===== src/rtl/disparity_packetizer.sv =====
// Frames a decoded disparity byte stream into sync/tag/count packets for a USB FIFO.
// Ports: clock/reset_n, valid_in/data_in source bytes, ready_in/valid_out/data_out sink handshake,
//        overflow (sticky drop flag), frame_count (completed frames, mod 256).
module disparity_packetizer #(
    parameter int LINE_PIXELS = 640,
    parameter int LINES       = 480,
    parameter int FIFO_DEPTH  = 16
) (
    input  logic       clock,
    input  logic       reset_n,
    input  logic       valid_in,
    input  logic [7:0] data_in,
    input  logic       ready_in,
    output logic       valid_out,
    output logic [7:0] data_out,
    output logic       overflow,
    output logic [7:0] frame_count
);

    localparam int AW = $clog2(FIFO_DEPTH);
    localparam int PW = (LINE_PIXELS > 1) ? $clog2(LINE_PIXELS) : 1;
    localparam int LW = (LINES > 1) ? $clog2(LINES) : 1;
    localparam logic [AW:0]   FULL_CNT  = (AW+1)'(FIFO_DEPTH);
    localparam logic [PW-1:0] LAST_PIX  = PW'(LINE_PIXELS - 1);
    localparam logic [LW-1:0] LAST_LINE = LW'(LINES - 1);

    typedef enum logic [2:0] {
        IDLE, F_SYNC, F_TAG, F_CNT, L_SYNC, L_TAG, L_IDX, PAYLOAD
    } state_t;

    state_t state, state_n;

    logic [7:0]    mem [FIFO_DEPTH];
    logic [AW-1:0] wr_ptr, rd_ptr;
    logic [AW:0]   count;
    logic [PW-1:0] pix_cnt;
    logic [LW-1:0] line_index;

    logic       empty, full, can_load, load, pop, push, line_end, last_line;
    logic [7:0] load_byte, din;

    assign empty     = (count == '0);
    assign full      = (count == FULL_CNT);
    // Output register may take a new byte when empty or being drained this cycle.
    assign can_load  = !valid_out || ready_in;
    assign last_line = (line_index == LAST_LINE);
    // 0xFF is reserved as the sync marker, so payload can never carry it.
    assign din       = (data_in == 8'hFF) ? 8'hFE : data_in;
    // A pop in the same cycle frees a slot, so a full FIFO still accepts.
    assign push      = valid_in && (!full || pop);

    always_comb begin
        state_n   = state;
        load      = 1'b0;
        load_byte = 8'h00;
        pop       = 1'b0;
        line_end  = 1'b0;
        unique case (state)
            IDLE: begin
                if (!empty) state_n = F_SYNC;
            end
            F_SYNC: begin
                if (can_load) begin
                    load      = 1'b1;
                    load_byte = 8'hFF;
                    state_n   = F_TAG;
                end
            end
            F_TAG: begin
                if (can_load) begin
                    load      = 1'b1;
                    load_byte = 8'h00;
                    state_n   = F_CNT;
                end
            end
            F_CNT: begin
                if (can_load) begin
                    load      = 1'b1;
                    load_byte = frame_count;
                    state_n   = L_SYNC;
                end
            end
            L_SYNC: begin
                if (can_load && !empty) begin
                    load      = 1'b1;
                    load_byte = 8'hFF;
                    state_n   = L_TAG;
                end
            end
            L_TAG: begin
                if (can_load) begin
                    load      = 1'b1;
                    load_byte = 8'h01;
                    state_n   = L_IDX;
                end
            end
            L_IDX: begin
                if (can_load) begin
                    load      = 1'b1;
                    load_byte = 8'(line_index);
                    state_n   = PAYLOAD;
                end
            end
            PAYLOAD: begin
                if (can_load && !empty) begin
                    load      = 1'b1;
                    pop       = 1'b1;
                    load_byte = mem[rd_ptr];
                    if (pix_cnt == LAST_PIX) begin
                        line_end = 1'b1;
                        state_n  = last_line ? IDLE : L_SYNC;
                    end
                end
            end
            default: state_n = IDLE;
        endcase
    end

    always_ff @(posedge clock or negedge reset_n) begin
        if (!reset_n) begin
            state <= IDLE;
        end else begin
            state <= state_n;
        end
    end

    always_ff @(posedge clock or negedge reset_n) begin
        if (!reset_n) begin
            valid_out <= 1'b0;
            data_out  <= 8'h00;
        end else if (load) begin
            valid_out <= 1'b1;
            data_out  <= load_byte;
        end else if (ready_in) begin
            valid_out <= 1'b0;
        end
    end

    always_ff @(posedge clock) begin
        if (push) mem[wr_ptr] <= din;
    end

    always_ff @(posedge clock or negedge reset_n) begin
        if (!reset_n) begin
            wr_ptr   <= '0;
            rd_ptr   <= '0;
            count    <= '0;
            overflow <= 1'b0;
        end else begin
            if (push) wr_ptr <= wr_ptr + AW'(1);
            if (pop)  rd_ptr <= rd_ptr + AW'(1);
            if (push && !pop)      count <= count + (AW+1)'(1);
            else if (pop && !push) count <= count - (AW+1)'(1);
            if (valid_in && !push) overflow <= 1'b1;
        end
    end

    always_ff @(posedge clock or negedge reset_n) begin
        if (!reset_n) begin
            pix_cnt     <= '0;
            line_index  <= '0;
            frame_count <= 8'h00;
        end else if (pop) begin
            if (line_end) begin
                pix_cnt <= '0;
                if (last_line) begin
                    line_index  <= '0;
                    frame_count <= frame_count + 8'd1;
                end else begin
                    line_index <= line_index + LW'(1);
                end
            end else begin
                pix_cnt <= pix_cnt + PW'(1);
            end
        end
    end

endmodule


===== config.mk =====
export PLATFORM = ihp-sg13g2
export DESIGN_NAME = disparity_packetizer
export DESIGN_NICKNAME = d
export VERILOG_FILES = /design/src/rtl/disparity_packetizer.sv
export SDC_FILE = /design/constraint.sdc
export NUM_CORES = 1
export LEC_CHECK = 0
export BUFFER_PORTS_ARGS = -buffer_cell sg13g2_buf_2
export CAP_MARGIN = 20
export CORE_MARGIN = 35
export CORE_UTILIZATION = 41
export DETAILED_ROUTE_END_ITERATION = 7
export PLACE_DENSITY_LB_ADDON = 0.25
export SLEW_MARGIN = 20
export SYNTH_ARGS = -nofsm -noshare
export SYNTH_HDL_FRONTEND = slang
export SYNTH_SLANG_ARGS = --single-unit

===== constraint.sdc =====
create_clock -name clock -period 2.09 [get_ports clock]
set_clock_uncertainty 0.1 [all_clocks]
set_input_delay 0.209 -clock clock [delete_from_list [all_inputs] [get_ports clock]]
set_output_delay 0.209 -clock clock [all_outputs]
set_load 0.05 [all_outputs]

===== ihp-sg13g2_excerpts/config.mk =====
# Some lines of ihp-sg13g2/config.mk
# The design's config.mk overrides what is set with ?=.
export DONT_USE_CELLS += \
sg13g2_lgcp_1 \
sg13g2_sighold \
sg13g2_slgcp_1 \
sg13g2_dfrbp_2
export MIN_ROUTING_LAYER    ?= Metal2
export MAX_ROUTING_LAYER    ?= Metal5

===== ihp-sg13g2_excerpts/tech.lef =====
# Some lines of ihp-sg13g2/lef/sg13g2_tech.lef
LAYER Metal2
  TYPE ROUTING ;
  DIRECTION VERTICAL ;
  PITCH 0.48 ;
  WIDTH 0.20 ;
END Metal2
LAYER Metal3
  TYPE ROUTING ;
  DIRECTION HORIZONTAL ;
  PITCH 0.42 ;
  WIDTH 0.20 ;
END Metal3
LAYER Metal4
  TYPE ROUTING ;
  DIRECTION VERTICAL ;
  PITCH 0.48 ;
  WIDTH 0.20 ;
END Metal4
LAYER Metal5
  TYPE ROUTING ;
  DIRECTION HORIZONTAL ;
  PITCH 0.42 ;
  WIDTH 0.20 ;
END Metal5
# Some lines of ihp-sg13g2/lef/sg13g2_stdcell.lef
SITE CoreSite
  CLASS CORE ;
  SIZE 0.48 BY 3.78 ;
END CoreSite

===== ihp-sg13g2_excerpts/setRC.tcl =====
# Some lines of ihp-sg13g2/setRC.tcl
# Resistance in kohm and capacitance in pF, per um of wire. Final timing uses extracted values instead.
set_layer_rc -layer Metal2 -resistance 2.53519E-03 -capacitance 1.69121E-04
set_layer_rc -layer Metal3 -resistance 1.54329E-03 -capacitance 1.82832E-04
set_layer_rc -layer Metal4 -resistance 6.31424E-04 -capacitance 1.66454E-04
set_layer_rc -layer Metal5 -resistance 6.84051E-04 -capacitance 8.57431E-05
set_wire_rc -signal -resistance 2.07259E-03 -capacitance 1.73072E-04
set_wire_rc -clock -resistance 2.48603E-03 -capacitance 1.44812E-04

===== ihp-sg13g2_excerpts/cells.lib =====
/* Excerpt of the cell library that the flow read, with its values unchanged. Cells: for some kinds
   of gate, the type with the most instances after synthesis of the first run. It also covers part
   of the worst setup path after synthesis of the first run. Some of that path's arcs have their
   delay table, with only the index points near the path's slews and loads. Where several tables fit
   an arc's edges, the slowest sets its delay; tables that set no delay on this path are left out.
   Everything else is left out. */
/* ihp-sg13g2/lib/sg13g2_stdcell_typ_1p20V_25C.lib */
library (sg13g2_stdcell_typ_1p20V_25C) {
  delay_model : table_lookup;
  capacitive_load_unit (1,pf);
  leakage_power_unit : "1pW";
  time_unit : "1ns";
  voltage_unit : "1V";
  input_threshold_pct_fall : 50;
  input_threshold_pct_rise : 50;
  nom_temperature : 25;
  nom_voltage : 1.2;
  output_threshold_pct_fall : 50;
  output_threshold_pct_rise : 50;
  slew_lower_threshold_pct_fall : 20;
  slew_lower_threshold_pct_rise : 20;
  slew_upper_threshold_pct_fall : 80;
  slew_upper_threshold_pct_rise : 80;
  operating_conditions (sg13g2_stdcell_typ_1p20V_25C) {
    process : 1;
    temperature : 25;
    voltage : 1.2;
  }
  lu_table_template (TIMING_DELAY_7x7ds1) {
    variable_1 : input_net_transition;
    variable_2 : total_output_net_capacitance;
  }
  cell (sg13g2_a21oi_2) {
    area : 14.5152;
    pin (Y) {
      direction : "output";
      function : "!((A1*A2)+B1)";
      max_capacitance : 0.6;
      timing () {
        related_pin : "A2";
        timing_sense : negative_unate;
        timing_type : combinational;
        cell_rise (TIMING_DELAY_7x7ds1) {
          index_1 ("0.0186, 0.0966");
          index_2 ("0.001, 0.0468");
          values ( \
            "0.0509954, 0.185723", \
            "0.0785486, 0.218856" \
          );
        }
      }
    }
    pin (A1) {
      direction : "input";
      capacitance : 0.00581304;
      rise_capacitance : 0.00575811;
      fall_capacitance : 0.00586796;
    }
    pin (A2) {
      direction : "input";
      capacitance : 0.00608028;
      rise_capacitance : 0.00617136;
      fall_capacitance : 0.0059892;
    }
    pin (B1) {
      direction : "input";
      capacitance : 0.00564011;
      rise_capacitance : 0.00578165;
      fall_capacitance : 0.00549856;
    }
  }
  cell (sg13g2_and3_1) {
    area : 12.7008;
    pin (X) {
      direction : "output";
      function : "(A*B*C)";
      max_capacitance : 0.3;
      timing () {
        related_pin : "C";
        timing_sense : positive_unate;
        timing_type : combinational;
        cell_rise (TIMING_DELAY_7x7ds1) {
          index_1 ("0.0186, 0.0966, 0.174, 0.3294");
          index_2 ("0.001, 0.0234, 0.039");
          values ( \
            "0.102966, 0.178324, 0.22243", \
            "0.132, 0.208011, 0.252019", \
            "0.152779, 0.230248, 0.274508", \
            "0.18448, 0.264937, 0.309197" \
          );
        }
      }
    }
    pin (A) {
      direction : "input";
      capacitance : 0.00253572;
      rise_capacitance : 0.0025286;
      fall_capacitance : 0.00254283;
    }
    pin (B) {
      direction : "input";
      capacitance : 0.00251441;
      rise_capacitance : 0.00255653;
      fall_capacitance : 0.00247229;
    }
    pin (C) {
      direction : "input";
      capacitance : 0.00252248;
      rise_capacitance : 0.00257661;
      fall_capacitance : 0.00246835;
    }
  }
  cell (sg13g2_buf_1) {
    area : 7.2576;
    cell_leakage_power : 110.317;
    pin (X) {
      direction : "output";
      function : "A";
      max_capacitance : 0.3;
    }
    pin (A) {
      direction : "input";
      capacitance : 0.00226339;
      rise_capacitance : 0.00229273;
      fall_capacitance : 0.00223405;
    }
  }
  cell (sg13g2_buf_2) {
    area : 9.072;
    pin (X) {
      direction : "output";
      function : "A";
      max_capacitance : 0.6;
      timing () {
        related_pin : "A";
        timing_sense : positive_unate;
        timing_type : combinational;
        cell_fall (TIMING_DELAY_7x7ds1) {
          index_1 ("0.0186, 0.0966");
          index_2 ("0.001, 0.0468, 0.078");
          values ( \
            "0.0610477, 0.122568, 0.157706", \
            "0.0973287, 0.160149, 0.195372" \
          );
        }
      }
    }
    pin (A) {
      direction : "input";
      capacitance : 0.00261926;
      rise_capacitance : 0.002663;
      fall_capacitance : 0.00257552;
    }
  }
  cell (sg13g2_dfrbpq_1) {
    area : 48.9888;
    cell_leakage_power : 510.516;
    pin (Q) {
      direction : "output";
      function : "IQ";
      max_capacitance : 0.3;
      timing () {
        related_pin : "CLK";
        timing_sense : non_unate;
        timing_type : rising_edge;
        cell_fall (TIMING_DELAY_7x7ds1) {
          index_1 ("0.0186, 0.0966");
          index_2 ("0.039, 0.0648");
          values ( \
            "0.243731, 0.300859", \
            "0.281603, 0.338701" \
          );
        }
      }
    }
    pin (CLK) {
      direction : "input";
      capacitance : 0.00276968;
      rise_capacitance : 0.00296935;
      fall_capacitance : 0.00253673;
    }
    pin (D) {
      direction : "input";
      capacitance : 0.00141962;
      rise_capacitance : 0.00140953;
      fall_capacitance : 0.00142972;
    }
    pin (RESET_B) {
      direction : "input";
      capacitance : 0.00508666;
      rise_capacitance : 0.00509659;
      fall_capacitance : 0.00507838;
    }
    ff (IQ,IQN) {
      clear : "RESET_B'";
      clocked_on : "CLK";
      next_state : "D";
    }
  }
  cell (sg13g2_mux2_1) {
    area : 18.144;
    cell_leakage_power : 246.339;
    pin (X) {
      direction : "output";
      function : "(!S*A0)+(S*A1)";
      max_capacitance : 0.3;
      timing () {
        related_pin : "S";
        timing_sense : negative_unate;
        timing_type : combinational;
        when : "(A0 * !A1)";
        cell_fall (TIMING_DELAY_7x7ds1) {
          index_1 ("0.0186, 0.0966");
          index_2 ("0.001, 0.0234");
          values ( \
            "0.138607, 0.204684", \
            "0.171992, 0.237997" \
          );
        }
      }
    }
    pin (A0) {
      direction : "input";
      capacitance : 0.00278055;
      rise_capacitance : 0.00282301;
      fall_capacitance : 0.00273808;
    }
    pin (A1) {
      direction : "input";
      capacitance : 0.00288461;
      rise_capacitance : 0.0029269;
      fall_capacitance : 0.00284232;
    }
    pin (S) {
      direction : "input";
      capacitance : 0.00505031;
      rise_capacitance : 0.00509659;
      fall_capacitance : 0.00500403;
    }
  }
  cell (sg13g2_nand2_1) {
    area : 7.2576;
    cell_leakage_power : 81.2456;
    pin (Y) {
      direction : "output";
      function : "!(A*B)";
      max_capacitance : 0.3;
    }
    pin (A) {
      direction : "input";
      capacitance : 0.00288593;
      rise_capacitance : 0.00292764;
      fall_capacitance : 0.00284422;
    }
    pin (B) {
      direction : "input";
      capacitance : 0.00297812;
      rise_capacitance : 0.00309603;
      fall_capacitance : 0.0028602;
    }
  }
  cell (sg13g2_nand2b_1) {
    area : 9.072;
    pin (Y) {
      direction : "output";
      function : "!(!A_N*B)";
      max_capacitance : 0.3;
      timing () {
        related_pin : "B";
        timing_sense : negative_unate;
        timing_type : combinational;
        cell_rise (TIMING_DELAY_7x7ds1) {
          index_1 ("0.0186, 0.0966, 0.174, 0.3294");
          index_2 ("0.001, 0.0234");
          values ( \
            "0.0261567, 0.0904872", \
            "0.0523392, 0.133828", \
            "0.0661732, 0.168479", \
            "0.0846568, 0.222798" \
          );
        }
      }
    }
    pin (A_N) {
      direction : "input";
      capacitance : 0.00224218;
      rise_capacitance : 0.0022721;
      fall_capacitance : 0.00221226;
    }
    pin (B) {
      direction : "input";
      capacitance : 0.00302537;
      rise_capacitance : 0.00314371;
      fall_capacitance : 0.00290704;
    }
  }
  cell (sg13g2_nand3_1) {
    area : 9.072;
    pin (Y) {
      direction : "output";
      function : "!(A*B*C)";
      max_capacitance : 0.3;
      timing () {
        related_pin : "B";
        timing_sense : negative_unate;
        timing_type : combinational;
        cell_fall (TIMING_DELAY_7x7ds1) {
          index_1 ("0.0966, 0.174");
          index_2 ("0.001, 0.0234");
          values ( \
            "0.0793009, 0.223065", \
            "0.0964369, 0.254611" \
          );
        }
      }
    }
    pin (A) {
      direction : "input";
      capacitance : 0.00287977;
      rise_capacitance : 0.00291574;
      fall_capacitance : 0.0028438;
    }
    pin (B) {
      direction : "input";
      capacitance : 0.00300949;
      rise_capacitance : 0.00311491;
      fall_capacitance : 0.00290407;
    }
    pin (C) {
      direction : "input";
      capacitance : 0.00297917;
      rise_capacitance : 0.00310025;
      fall_capacitance : 0.00285809;
    }
  }
}

After elaboration in Yosys (flattened, before gate mapping)
Memories as Yosys holds them, arrays and structs flattened.
Index checks and enable logic that the tools add are counted.
- register bits: 53
- memories: 1
- RAM bits: 128
- input port bits: 12
- mux-type cells: 34
- equality and inequality tests: 20
- reductions and logical operators: 21
- add/subtract/negate cells: 7
- memories (name ; words ; bits a word ; read ports ; clocked after Yosys merged registers in ; wr ports ; RTL line ; RTL):
    mem ; 16 ; 8 ; 1 ; 0 ; 1 ; 33 ; logic [7:0] mem [FIFO_DEPTH];
- operators by type and width (cell ; number):
    2-to-1 mux 8 bit ; 6
    case mux 8 bit (6 select lines) ; 1
    2-to-1 mux 3 bit ; 10
    case mux 3 bit (8 select lines) ; 1
    inequality test 2 bit (second input constant) ; 9
    equality test 3 bit (second input constant) ; 4
    2-to-1 mux 1 bit ; 11
    adder 10 x 1 -> 10 bit (second input constant) ; 1
    equality test 10 bit (second input constant) ; 1
    2-to-1 mux 10 bit ; 1
    2-to-1 mux 5 bit ; 2
    adder 9 x 1 -> 9 bit (second input constant) ; 1
    equality test 9 bit (second input constant) ; 1
    2-to-1 mux 9 bit ; 1
    AND reduction 9 bit ; 1
    adder 4 x 1 -> 4 bit (second input constant) ; 2
    adder 8 x 1 -> 8 bit (second input constant) ; 1
    equality test 8 bit (second input constant) ; 1
    equality test 3 x 2 -> 1 bit (second input constant) ; 2
    adder 5 x 1 -> 5 bit (second input constant) ; 1
    equality test 5 bit (second input constant) ; 1
    logical AND 1 bit ; 5
    logical NOT 1 bit ; 5
    logical NOT 5 bit ; 1
    other kinds (10) ; 12

Depth between registers and ports, before layout
Gate-level depths: netlist of the first run.
- word-level depth: 11
- mapped depth: 10
- depth with buffers taken out: 5

Worst setup path after synthesis of the first run
OpenSTA, ideal clock, no wires.
- kind: flip-flop to flip-flop
- start point: register valid_out
- end point: memory mem[15][0]
- arrival time: 1.288 ns
- period minus slack after synthesis: 1.511 ns
- library setup time: 0.122 ns
- setup slack: 0.579 ns
- stages on the path, launching flop included: 9
- cells stage by stage: dfrbpq_1 -> nand2b_1 -> buf_1 -> nand3_1 -> buf_2 -> a21oi_2 -> and3_1 -> buf_2 -> mux2_1
- word-level cells in the longest chain between the ends: 9
- RTL lines (element ; RTL line ; RTL):
    from (decl) ; 14 ; output logic valid_out,
    from (signal assigned) ; 129 ; valid_out <= 1'b0;
    from (signal assigned) ; 132 ; valid_out <= 1'b1;
    from (signal assigned) ; 135 ; valid_out <= 1'b0;
    logical NOT 1 bit ; 45 ; assign can_load = !valid_out || ready_in;
    logical OR 1 bit ; 45 ;
    logical AND 1 bit ; 105 ; if (can_load && !empty) begin
    2-to-1 mux 1 bit ; 105 ;
    2-to-1 mux 1 bit ; 58 ; unique case (state)
    logical OR 1 bit ; 50 ; assign push = valid_in && (!full || pop);
    logical AND 1 bit ; 50 ;
    2-to-1 mux 1 bit ; 140 ; if (push) mem[wr_ptr] <= din;
    2-to-1 mux 1 bit (not written as such) ; 140 ;
    to (decl) ; 33 ;
No other way between the ends.

Worst setup path after layout of the first run
- start point: register state[0]
- end point: memory mem[6][3]
- word-level cells in the longest chain between the ends: 6
- RTL lines (element ; RTL line ; RTL):
    from (decl) ; 31 ; state_t state, state_n;
    from (signal assigned) ; 123 ; state <= state_n;
    equality test 3 bit ; 58 ;
    2-to-1 mux 1 bit ; 58 ;
    logical OR 1 bit ; 50 ;
    logical AND 1 bit ; 50 ;
    2-to-1 mux 1 bit ; 140 ;
    2-to-1 mux 1 bit (not written as such) ; 140 ;
No other way between the ends.

Use of the excerpt's cells after synthesis of the first run
- instances and area (library cell ; number ; area (um2)):
    dfrbpq_1 ; 181 ; 8867.0
    mux2_1 ; 145 ; 2630.9
    nand2_1 ; 48 ; 348.4
    buf_1 ; 42 ; 304.8
    buf_2 ; 23 ; 208.7
    nand3_1 ; 21 ; 190.5
    nand2b_1 ; 14 ; 127.0
    a21oi_2 ; 2 ; 29.0
    and3_1 ; 2 ; 25.4
    types not in the excerpt (22) ; 240 ; 3194.5
    total ; 718 ; 15926.2

Worst setup path after synthesis of the first run, arc by arc
OpenSTA, ideal clock, no wires.
- kind: flip-flop to flip-flop
- clock arrival at the launching flip-flop: 0.0000 ns
- arcs (library cell ; arc ; edge in and out ; input slew (ns) ; fanout ; load capacitance (pF) ; cell delay (ns) ; output arrival (ns)):
    dfrbpq_1 ; CLK to Q ; rise to fall ; 0.0000 ; 3 ; 0.0551 ; 0.2704 ; 0.2704
    nand2b_1 ; B to Y ; fall to rise ; 0.1732 ; 2 ; 0.0048 ; 0.0836 ; 0.3540
    buf_1 ; A to X ; rise to rise ; 0.0632 ; 10 ; 0.0312 ; 0.1566 ; 0.5106
    nand3_1 ; B to Y ; rise to fall ; 0.1354 ; 1 ; 0.0026 ; 0.0985 ; 0.6092
    buf_2 ; A to X ; fall to fall ; 0.0604 ; 9 ; 0.0301 ; 0.1201 ; 0.7292
    a21oi_2 ; A2 to Y ; fall to rise ; 0.0586 ; 6 ; 0.0197 ; 0.1212 ; 0.8504
    and3_1 ; C to X ; rise to rise ; 0.1131 ; 1 ; 0.0027 ; 0.1421 ; 0.9926
    buf_2 ; A to X ; rise to rise ; 0.0334 ; 8 ; 0.0408 ; 0.1242 ; 1.1168
    mux2_1 ; S to X ; rise to fall ; 0.0925 ; 1 ; 0.0014 ; 0.1715 ; 1.2883
- arrival time: 1.2883 ns
- required time: 1.8677 ns
- setup slack: 0.5794 ns

==> flow_summary.ini, run 1 <==
[setup_path]
cp_max_fo = 8
critPathLaunchType = flop
path_cells = and2_1 -> nand3_1 -> a21oi_1 -> nand2_1 -> mux2_1
cp-end-kind = flop
path_class = reg -> reg
crit_path_top_delay_cell = nand2_1
slowest_delay_ns = 0.50
cp.required_ns = 2.24
critPathArrivalTime_ns = 2.01
reg2reg_depth = 5

[clock_tree]
numCtsBuffers = 49
cts_tree = built
insertion_delay_ns = 0.37
cts_root_buffer = buf_8
cts.sinks = 181
clkTransAtPathRegs_ns = 0.03
cts_buffer_depth = 3
cts_resized = 0
cts_htree_levels = 5

[placed_design]
gp_congestion = 0.482
place_area_mm2 = 0.0170
dp_slack_ns = 0.230
port_buffers = 29
hpwl_um = 20300
dp.cells = 860

[sta]
setup_violations = 0
drv_fanout = 1
finalMaxSlewViolations = 0
whs_ns = 0.131
max_freq_mhz = 539
relSlewSlack = 0.716
period_needed_ns = 1.86
rsz0062_at_grt = false
tightest_slew_ns = 0.713
final_hold_viol_count = 0
min_period_over_period = 0.888
setup_ws_ns = 0.235
timing.setup.tns_ns = 0

[synthesis]
ys_types = 31
ys_seq_area_frac = 0.557
synth_top_cell_area_share = 0.557
netlist_top_cells_area = dfrbpq_1 (56%), mux2_1 (17%), mux4_1 (6.2%)
syn-mean-instance-area_um2 = 22.2
synth_seq_cells = 181
synth_area_mm2 = 0.0159
synthCells = 718
yosys.area.top_type = dfrbpq_1
synthFlopType = dfrbpq_1
yosys_warnings = 1

[pwr]
swShare = 0.222
peakVddDrop_v = 0.0114
cellLeakagePower_nw = 1320
pwr-share-comb = 0.240
p_clk_frac = 0.243
internal_power_mw = 10.9
seq_power_share = 0.517
finalPower_mw = 13.9
p_sw_mw = 3.09
p_per_area_mw_per_mm2 = 747

[routing]
drtIter0Drc = 244
ant_nets = 0
drtPass1Iterations = 4
drc_errors = 0
drt-total-wl_um = 27900
dr_total_vias = 5556
vias_per_cell = 5.99
wl_per_cell_um = 30.0

[floorplanning]
die_area_mm2 = 0.0713
die_height_um = 267
fp.dieW_um = 267
start_util = 0.420
core.rowCount = 51
core_area_mm2 = 0.0379
taps = 0
io_pins = 30

[global_route]
grt.overflow.total = 0
grt_max_degree = 17
grt_pass1_wl_um = 43100
grt_pass1_vias = 6076
track_usage = 0.0520
antenna_found_initial = 0

[cells_and_area]
fin_nets = 931
diodes = 0
final_cell_mix = dfrbpq_1 (181), mux2_1 (145), tiehi (128)
design_area_mm2 = 0.0187
nFillCells = 2112
area_growth_pct = 17.3
drive_gt1_frac = 0.0959
final_common_cell = dfrbpq_1
finish.utilization = 0.492
fin_cells = 928

[hold_path]
holdPathStages = 3
hold_class = in -> reg

[run_status]
violations = fanout limit
status = finished with violations

[job]
drv_cap = 0
## power groups by stage
stage	clock network [mW]	registers (mW)	logic [mW]
after floorplan	0	7.13	2.60
after global placement	0	7.26	3.34
after detailed placement	0	7.27	3.37
after CTS	3.43	7.23	3.39
after global routing	3.59	7.34	3.65
final	3.39	7.21	3.34
## routing by layer
layer | vias up | GRT usage | routed length [um]
Metal1 | 2989 | - | -
Metal2 | 2507 | 0.124 | 14700
Metal3 | 60 | 0.0874 | 12700
Metal4 | 0 | 0 | 514
Metal5 | - | 0 | 0
## final timing paths
check,start,endpoint,slack [ns]
max,state[0],mem[6][3],0.23
min,data_in[7],mem[0][7],0.13
max reg2reg,state[0],mem[6][3],0.23
min reg2reg,pix_cnt[5],pix_cnt[5],0.18
max in group asynchronous,reset_n,wr_ptr[3],1.02
min in group asynchronous,reset_n,pix_cnt[1],0.32
## final cells by class
type	instances	area (um^2)	share of cell area
clock inverters	11	59.9	0.00321
clock buffers	49	1500	0.0805
repair buffers	95	882	0.0472
inverters	20	109	0.00583
tie cells	128	929	0.0497
flip-flops and latches	181	8870	0.475
multi-input cells	444	6330	0.339
## critical path, delay by kind of cell, from the launching register on
family / cells / cell delay, ns
AND/OR/NAND/NOR: 3 / 0.92
AO/OA/AOI/OAI: 1 / 0.25
flip-flops: 1 / 0.24
multiplexers: 1 / 0.23
## repair_timing
action | in CTS | in global routing
hold buffers | 8 | 0
setup buffers | 0 | 0
hold endpoints to repair | 21 | 0
## synth_stat cells (2+ instances only)
cell type,n
a22oi_1,17
nand4_1,10
mux2_1,145
and3_1,2
o21ai_1,26
nand2b_1,14
a21o_1,2
nand3_1,21
a21oi_1,13
inv_1,20
buf_2,23
a221oi_1,9
xor2_1,11
nor2_1,25
nor4_1,5
nor3_1,10
and4_1,6
mux4_1,26
nor2b_1,15
nand2_1,48
buf_4,7
a21oi_2,2
dfrbpq_1,181
and2_1,11
buf_1,42
xnor2_1,22
## cell families after synthesis
logic type | count (synthesis) | share of synthesized area
multiplexers | 171 | 0.227
flip-flops | 181 | 0.557
AND/OR/NAND/NOR | 171 | 0.0944
other | 1 | 0.000456
AO/OA/AOI/OAI | 69 | 0.0454
XOR/XNOR | 33 | 0.0301
buffers and inverters | 92 | 0.0455
## flip-flops by register name, summed over array words and instances (netlist names), 3 cells and up
register	cells
count	5
data_out	8
frame_count	8
line_index	9
mem	128
pix_cnt	10
rd_ptr	4
state	3
wr_ptr	4
No activity file was read; power rests on OpenSTA's default activity.
==> inputs of run 2 (changes only) <==
REMOVE_ABC_BUFFERS = 1   (was default)
==> flow_summary.ini, run 2 (synthesized netlist as in run 1, its figures left out) <==
[run_status]
status = finished with violations
violations = fanout limit

[clock_tree]
insertion_delay_ns = 0.38
cts_root_buffer = buf_8
cts_tree = built
clkTransAtPathRegs_ns = 0.03
numCtsBuffers = 49
cts_resized = 0
cts_buffer_depth = 3
cts.sinks = 181
cts_setup_buffers = 0
cts_htree_levels = 5

[sta]
rsz0062_at_grt = false
tightest_slew_ns = 0.616
drv_fanout = 1
period_needed_ns = 1.83
relSlewSlack = 0.754
min_period_over_period = 0.873
final_hold_viol_count = 0
setup_violations = 0
finalMaxSlewViolations = 0
max_freq_mhz = 548
timing.setup.tns_ns = 0

[setup_path]
cp.required_ns = 2.24
critPathLaunchType = flop
cp-end-kind = flop
reg2reg_depth = 5
path_class = reg -> reg
reg2reg_slack_ns = 0.26
worstReg2RegEnd = mem[9][1]
cp_max_fo = 8
crit_path_start = state[2]
reg2reg_from = state[2]
critPathArrivalTime_ns = 1.98

[hold_path]
min-delay-start = data_in[3]
hold_end = mem[10][3]
hold_class = in -> reg
holdPathStages = 3

[floorplanning]
core_area_mm2 = 0.0379
taps = 0
core.rowCount = 51
fp.dieW_um = 267
start_util = 0.420
die_height_um = 267
die_area_mm2 = 0.0713
io_pins = 30

[routing]
drt-total-wl_um = 27900
ant_nets = 0
vias_per_cell = 6.00
wl_per_cell_um = 30.1
dr_total_vias = 5555
drtIter0Drc = 249
wl_metal4_um = 569
top_layer = Metal4
drc_errors = 0
wl_metal2_um = 14600
metal3_length_um = 12700
drtPass1Iterations = 4

[global_route]
grt_pass1_vias = 6045
antenna_found_initial = 0
grt.overflow.total = 0
grt_max_degree = 17
grt_pass1_wl_um = 42900
track_usage = 0.0518

[placed_design]
hpwl_um = 20400
gp_congestion = 0.482
dp.cells = 860
port_buffers = 29

[cells_and_area]
final_cell_mix = dfrbpq_1 (181), mux2_1 (145), tiehi (128)
fin_nets = 929
largest-register = mem
nFillCells = 2085
diodes = 0
fin_cells = 926
area_growth_pct = 16.9
largestRegisters = mem (128), pix_cnt (10), line_index (9)
largest_register_ff_count = 128
drive_gt1_frac = 0.0983
final_common_cell = dfrbpq_1

[pwr]
peakVddDrop_v = 0.0172
cellLeakagePower_nw = 1330
p_per_area_mw_per_mm2 = 749
finalPower_mw = 13.9

[job]
drv_cap = 0
## run 2: changes by cell type in the layout (fill, tap and decap cells not counted)
cell | before | now
buf_8 | 36 | 34
buf_1 | 51 | 49
buf_4 | 2 | 1
buf_2 | 31 | 36
dlygate4sd3_1 | 8 | 6
## run 2: what timing repair did
| item | CTS | global route |
|---|---|---|
| setup endpoints to repair | 0 | 0 |
| hold buffers | 6 | 0 |
| hold endpoints to repair | 13 | 0 |
## run 2: worst max path at each step
stage / endpoint / slack [ns] / cells past startpoint
global route: mem[9][2] / 0.1 / 5
detailed placement: mem[9][1] / 0.23 / 6
global placement: mem[9][1] / 0.28 / 6
floorplan: data_out[5] / 0.31 / 4
CTS: mem[9][1] / 0.21 / 5
finish: mem[9][1] / 0.26 / 5
## run 2: power breakdown
group	internal (mW)	total, mW	switching [mW]
clock	2.29	3.40	1.12
sequential	6.65	7.24	0.587
combinational	1.89	3.29	1.41
total	10.8	13.9	3.11
## run 2: critical path, stage by stage (launching register included)
cell and delay, ns:
dfrbpq_1 0.22, and2_1 0.18, and3_1 0.23, o21ai_1 0.17, nor2_1 0.52, mux2_1 0.28
## run 2: metrics by stage
step           area, um^2  utilization  setup WS [ns]  hold slack (ns)
2_1_floorplan       16200            -          0.309            0.160
3_3_place_gp        17000        0.447          0.280            0.172
3_5_place_dp        17000        0.447          0.229            0.173
4_1_cts             18600        0.491          0.215            0.106
5_1_grt             18600        0.491         0.0981            0.102
6_report            18600        0.491          0.265            0.134
## run 2: metal layers
layer | up-vias | global-route usage
Metal1 | 2991 | -
Metal2 | 2507 | 0.124
Metal3 | 57 | 0.0868
Metal4 | 0 | 0
Metal5 | - | 0
## run 2: final cells by class
| class | count | area [um^2] | share of cell area |
|---|---|---|---|
| clock buffer | 49 | 1500 | 0.0808 |
| clock inverter | 11 | 59.9 | 0.00322 |
| inverter | 20 | 109 | 0.00585 |
| multi-input combinational | 444 | 6330 | 0.340 |
| sequential | 181 | 8870 | 0.476 |
| tie | 128 | 929 | 0.0499 |
| timing repair buffer | 93 | 818 | 0.0440 |
==> inputs of run 3 (changes only) <==
CORE_UTILIZATION = 55   (was 41)
==> flow_summary.ini, run 3 (synthesized netlist as in run 1, its figures left out) <==
[setup_path]
critPathLaunchType = flop
slowest_delay_ns = 0.44
reg2reg_depth = 5
critPathArrivalTime_ns = 1.97
path_cells = and2_1 -> nand3_1 -> a21oi_1 -> nand2_1 -> mux2_1
cp_max_fo = 8
worstReg2RegEnd = mem[2][3]
path_class = reg -> reg
cp.required_ns = 2.24
reg2reg_from = state[0]
crit_path_top_delay_cell = nand2_1
reg2reg_slack_ns = 0.27
cp-end-kind = flop

[floorplanning]
die_height_um = 240
start_util = 0.564
core_area_mm2 = 0.0283
core.rowCount = 44
fp.dieW_um = 240
io_pins = 30
die_area_mm2 = 0.0577
taps = 0

[hold_path]
hold_class = in -> reg
hold_end = mem[7][0]
holdPathStages = 3
min-delay-start = data_in[0]

[sta]
max_freq_mhz = 550
period_needed_ns = 1.82
relSlewSlack = 0.750
min_period_over_period = 0.871
tightest_slew_ns = 0.627
final_hold_viol_count = 0
rsz0062_at_grt = false
setup_violations = 0
finalMaxSlewViolations = 0
timing.setup.tns_ns = 0
drv_fanout = 1

[cells_and_area]
fin_nets = 931
regArea_mm2 = 0.00887
finish.utilization = 0.659
largest-register = mem
nFillCells = 1285
largest_register_ff_count = 128
largestRegisters = mem (128), pix_cnt (10), line_index (9)
diodes = 0
multiInputGateArea_mm2 = 0.00633
final_cell_mix = dfrbpq_1 (181), mux2_1 (145), tiehi (128)
drive_gt1_frac = 0.0927
area_growth_pct = 17.0
final_common_cell = dfrbpq_1

[clock_tree]
cts_tree = built
cts_htree_levels = 5
insertion_delay_ns = 0.37
cts_root_buffer = buf_8
cts_resized = 0
numCtsBuffers = 49
cts.sinks = 181
holdBufCountCts = 9
cts_buffer_depth = 3
clkTransAtPathRegs_ns = 0.03
cts_setup_buffers = 0

[routing]
drtPass1Iterations = 4
drt-total-wl_um = 27900
drtIter0Drc = 195
dr_total_vias = 5801
drc_errors = 0
vias_per_cell = 6.25
ant_nets = 0
wl_per_cell_um = 30.1

[pwr]
pwr-share-comb = 0.237
cellLeakagePower_nw = 737
internal_power_mw = 10.8
p_sw_mw = 3.14
swShare = 0.225
seq_power_share = 0.519
p_clk_frac = 0.244
peakVddDrop_v = 0.0160
p_per_area_mw_per_mm2 = 748

[global_route]
track_usage = 0.0642
grt_max_degree = 17
grt.overflow.total = 0
grt_pass1_vias = 6076
grt_pass1_wl_um = 43300
antenna_found_initial = 0

[job]
drv_cap = 0

[run_status]
status = finished with violations
violations = fanout limit

[placed_design]
gp_congestion = 0.484
port_buffers = 29
hpwl_um = 20300
run 3: worst max path at each step:
stage	cells after the start	slack [ns]	from	end
detailed placement	6	0.26	ready_in	mem[2][1]
floorplan	4	0.31	rd_ptr[1]	data_out[5]
global placement	6	0.27	ready_in	mem[2][1]
finish	5	0.27	state[0]	mem[2][3]
CTS	5	0.26	state[0]	mem[2][7]
global route	5	0.09	state[0]	mem[2][3]
run 3: cell type report:
| cell class | instances | area share |
|---|---|---|
| multi-input combinational | 444 | 0.340 |
| clock buffer | 49 | 0.0807 |
| sequential | 181 | 0.476 |
| tie | 128 | 0.0499 |
| clock inverter | 11 | 0.00321 |
| inverter | 20 | 0.00584 |
| timing repair buffer | 95 | 0.0446 |
run 3: worst max-delay path: cells and delay by family (launching register included):
| kind | cells | cell delay [ns] |
|---|---|---|
| AO/OA/AOI/OAI | 1 | 0.27 |
| AND/OR/NAND/NOR | 3 | 0.87 |
| multiplexers | 1 | 0.23 |
| flip-flops | 1 | 0.23 |
run 3: per-stage QoR:
stage / instance area, um^2 / std cells / setup slack [ns] / hold WS, ns / total power, mW
2_1_floorplan: 16200 / 773 / 0.309 / 0.160 / 9.65
3_3_place_gp: 16900 / 859 / 0.273 / 0.172 / 10.4
3_5_place_dp: 16900 / 859 / 0.261 / 0.179 / 10.6
4_1_cts: 18600 / 928 / 0.264 / 0.0170 / 14.0
5_1_grt: 18600 / 928 / 0.0907 / 0.0168 / 14.5
6_report: 18600 / 928 / 0.270 / 0.0264 / 13.9
run 3: per-layer routing:
layer   share of wire  up-vias  wire length (um)  global-route usage
Metal1              -     2974                 -                   -
Metal2           0.55     2716             15400               0.165
Metal3           0.43      111             11900              0.0980
Metal4          0.023        0               644            0.000740
Metal5              0        -                 0                   0
run 3: power groups by stage:
stage	sequential, mW	clock [mW]	combinational (mW)
5_1_grt	7.34	3.56	3.57
3_3_place_gp	7.21	0	3.21
2_1_floorplan	7.36	0	2.30
3_5_place_dp	7.27	0	3.29
4_1_cts	7.23	3.42	3.32
6_report	7.23	3.40	3.31
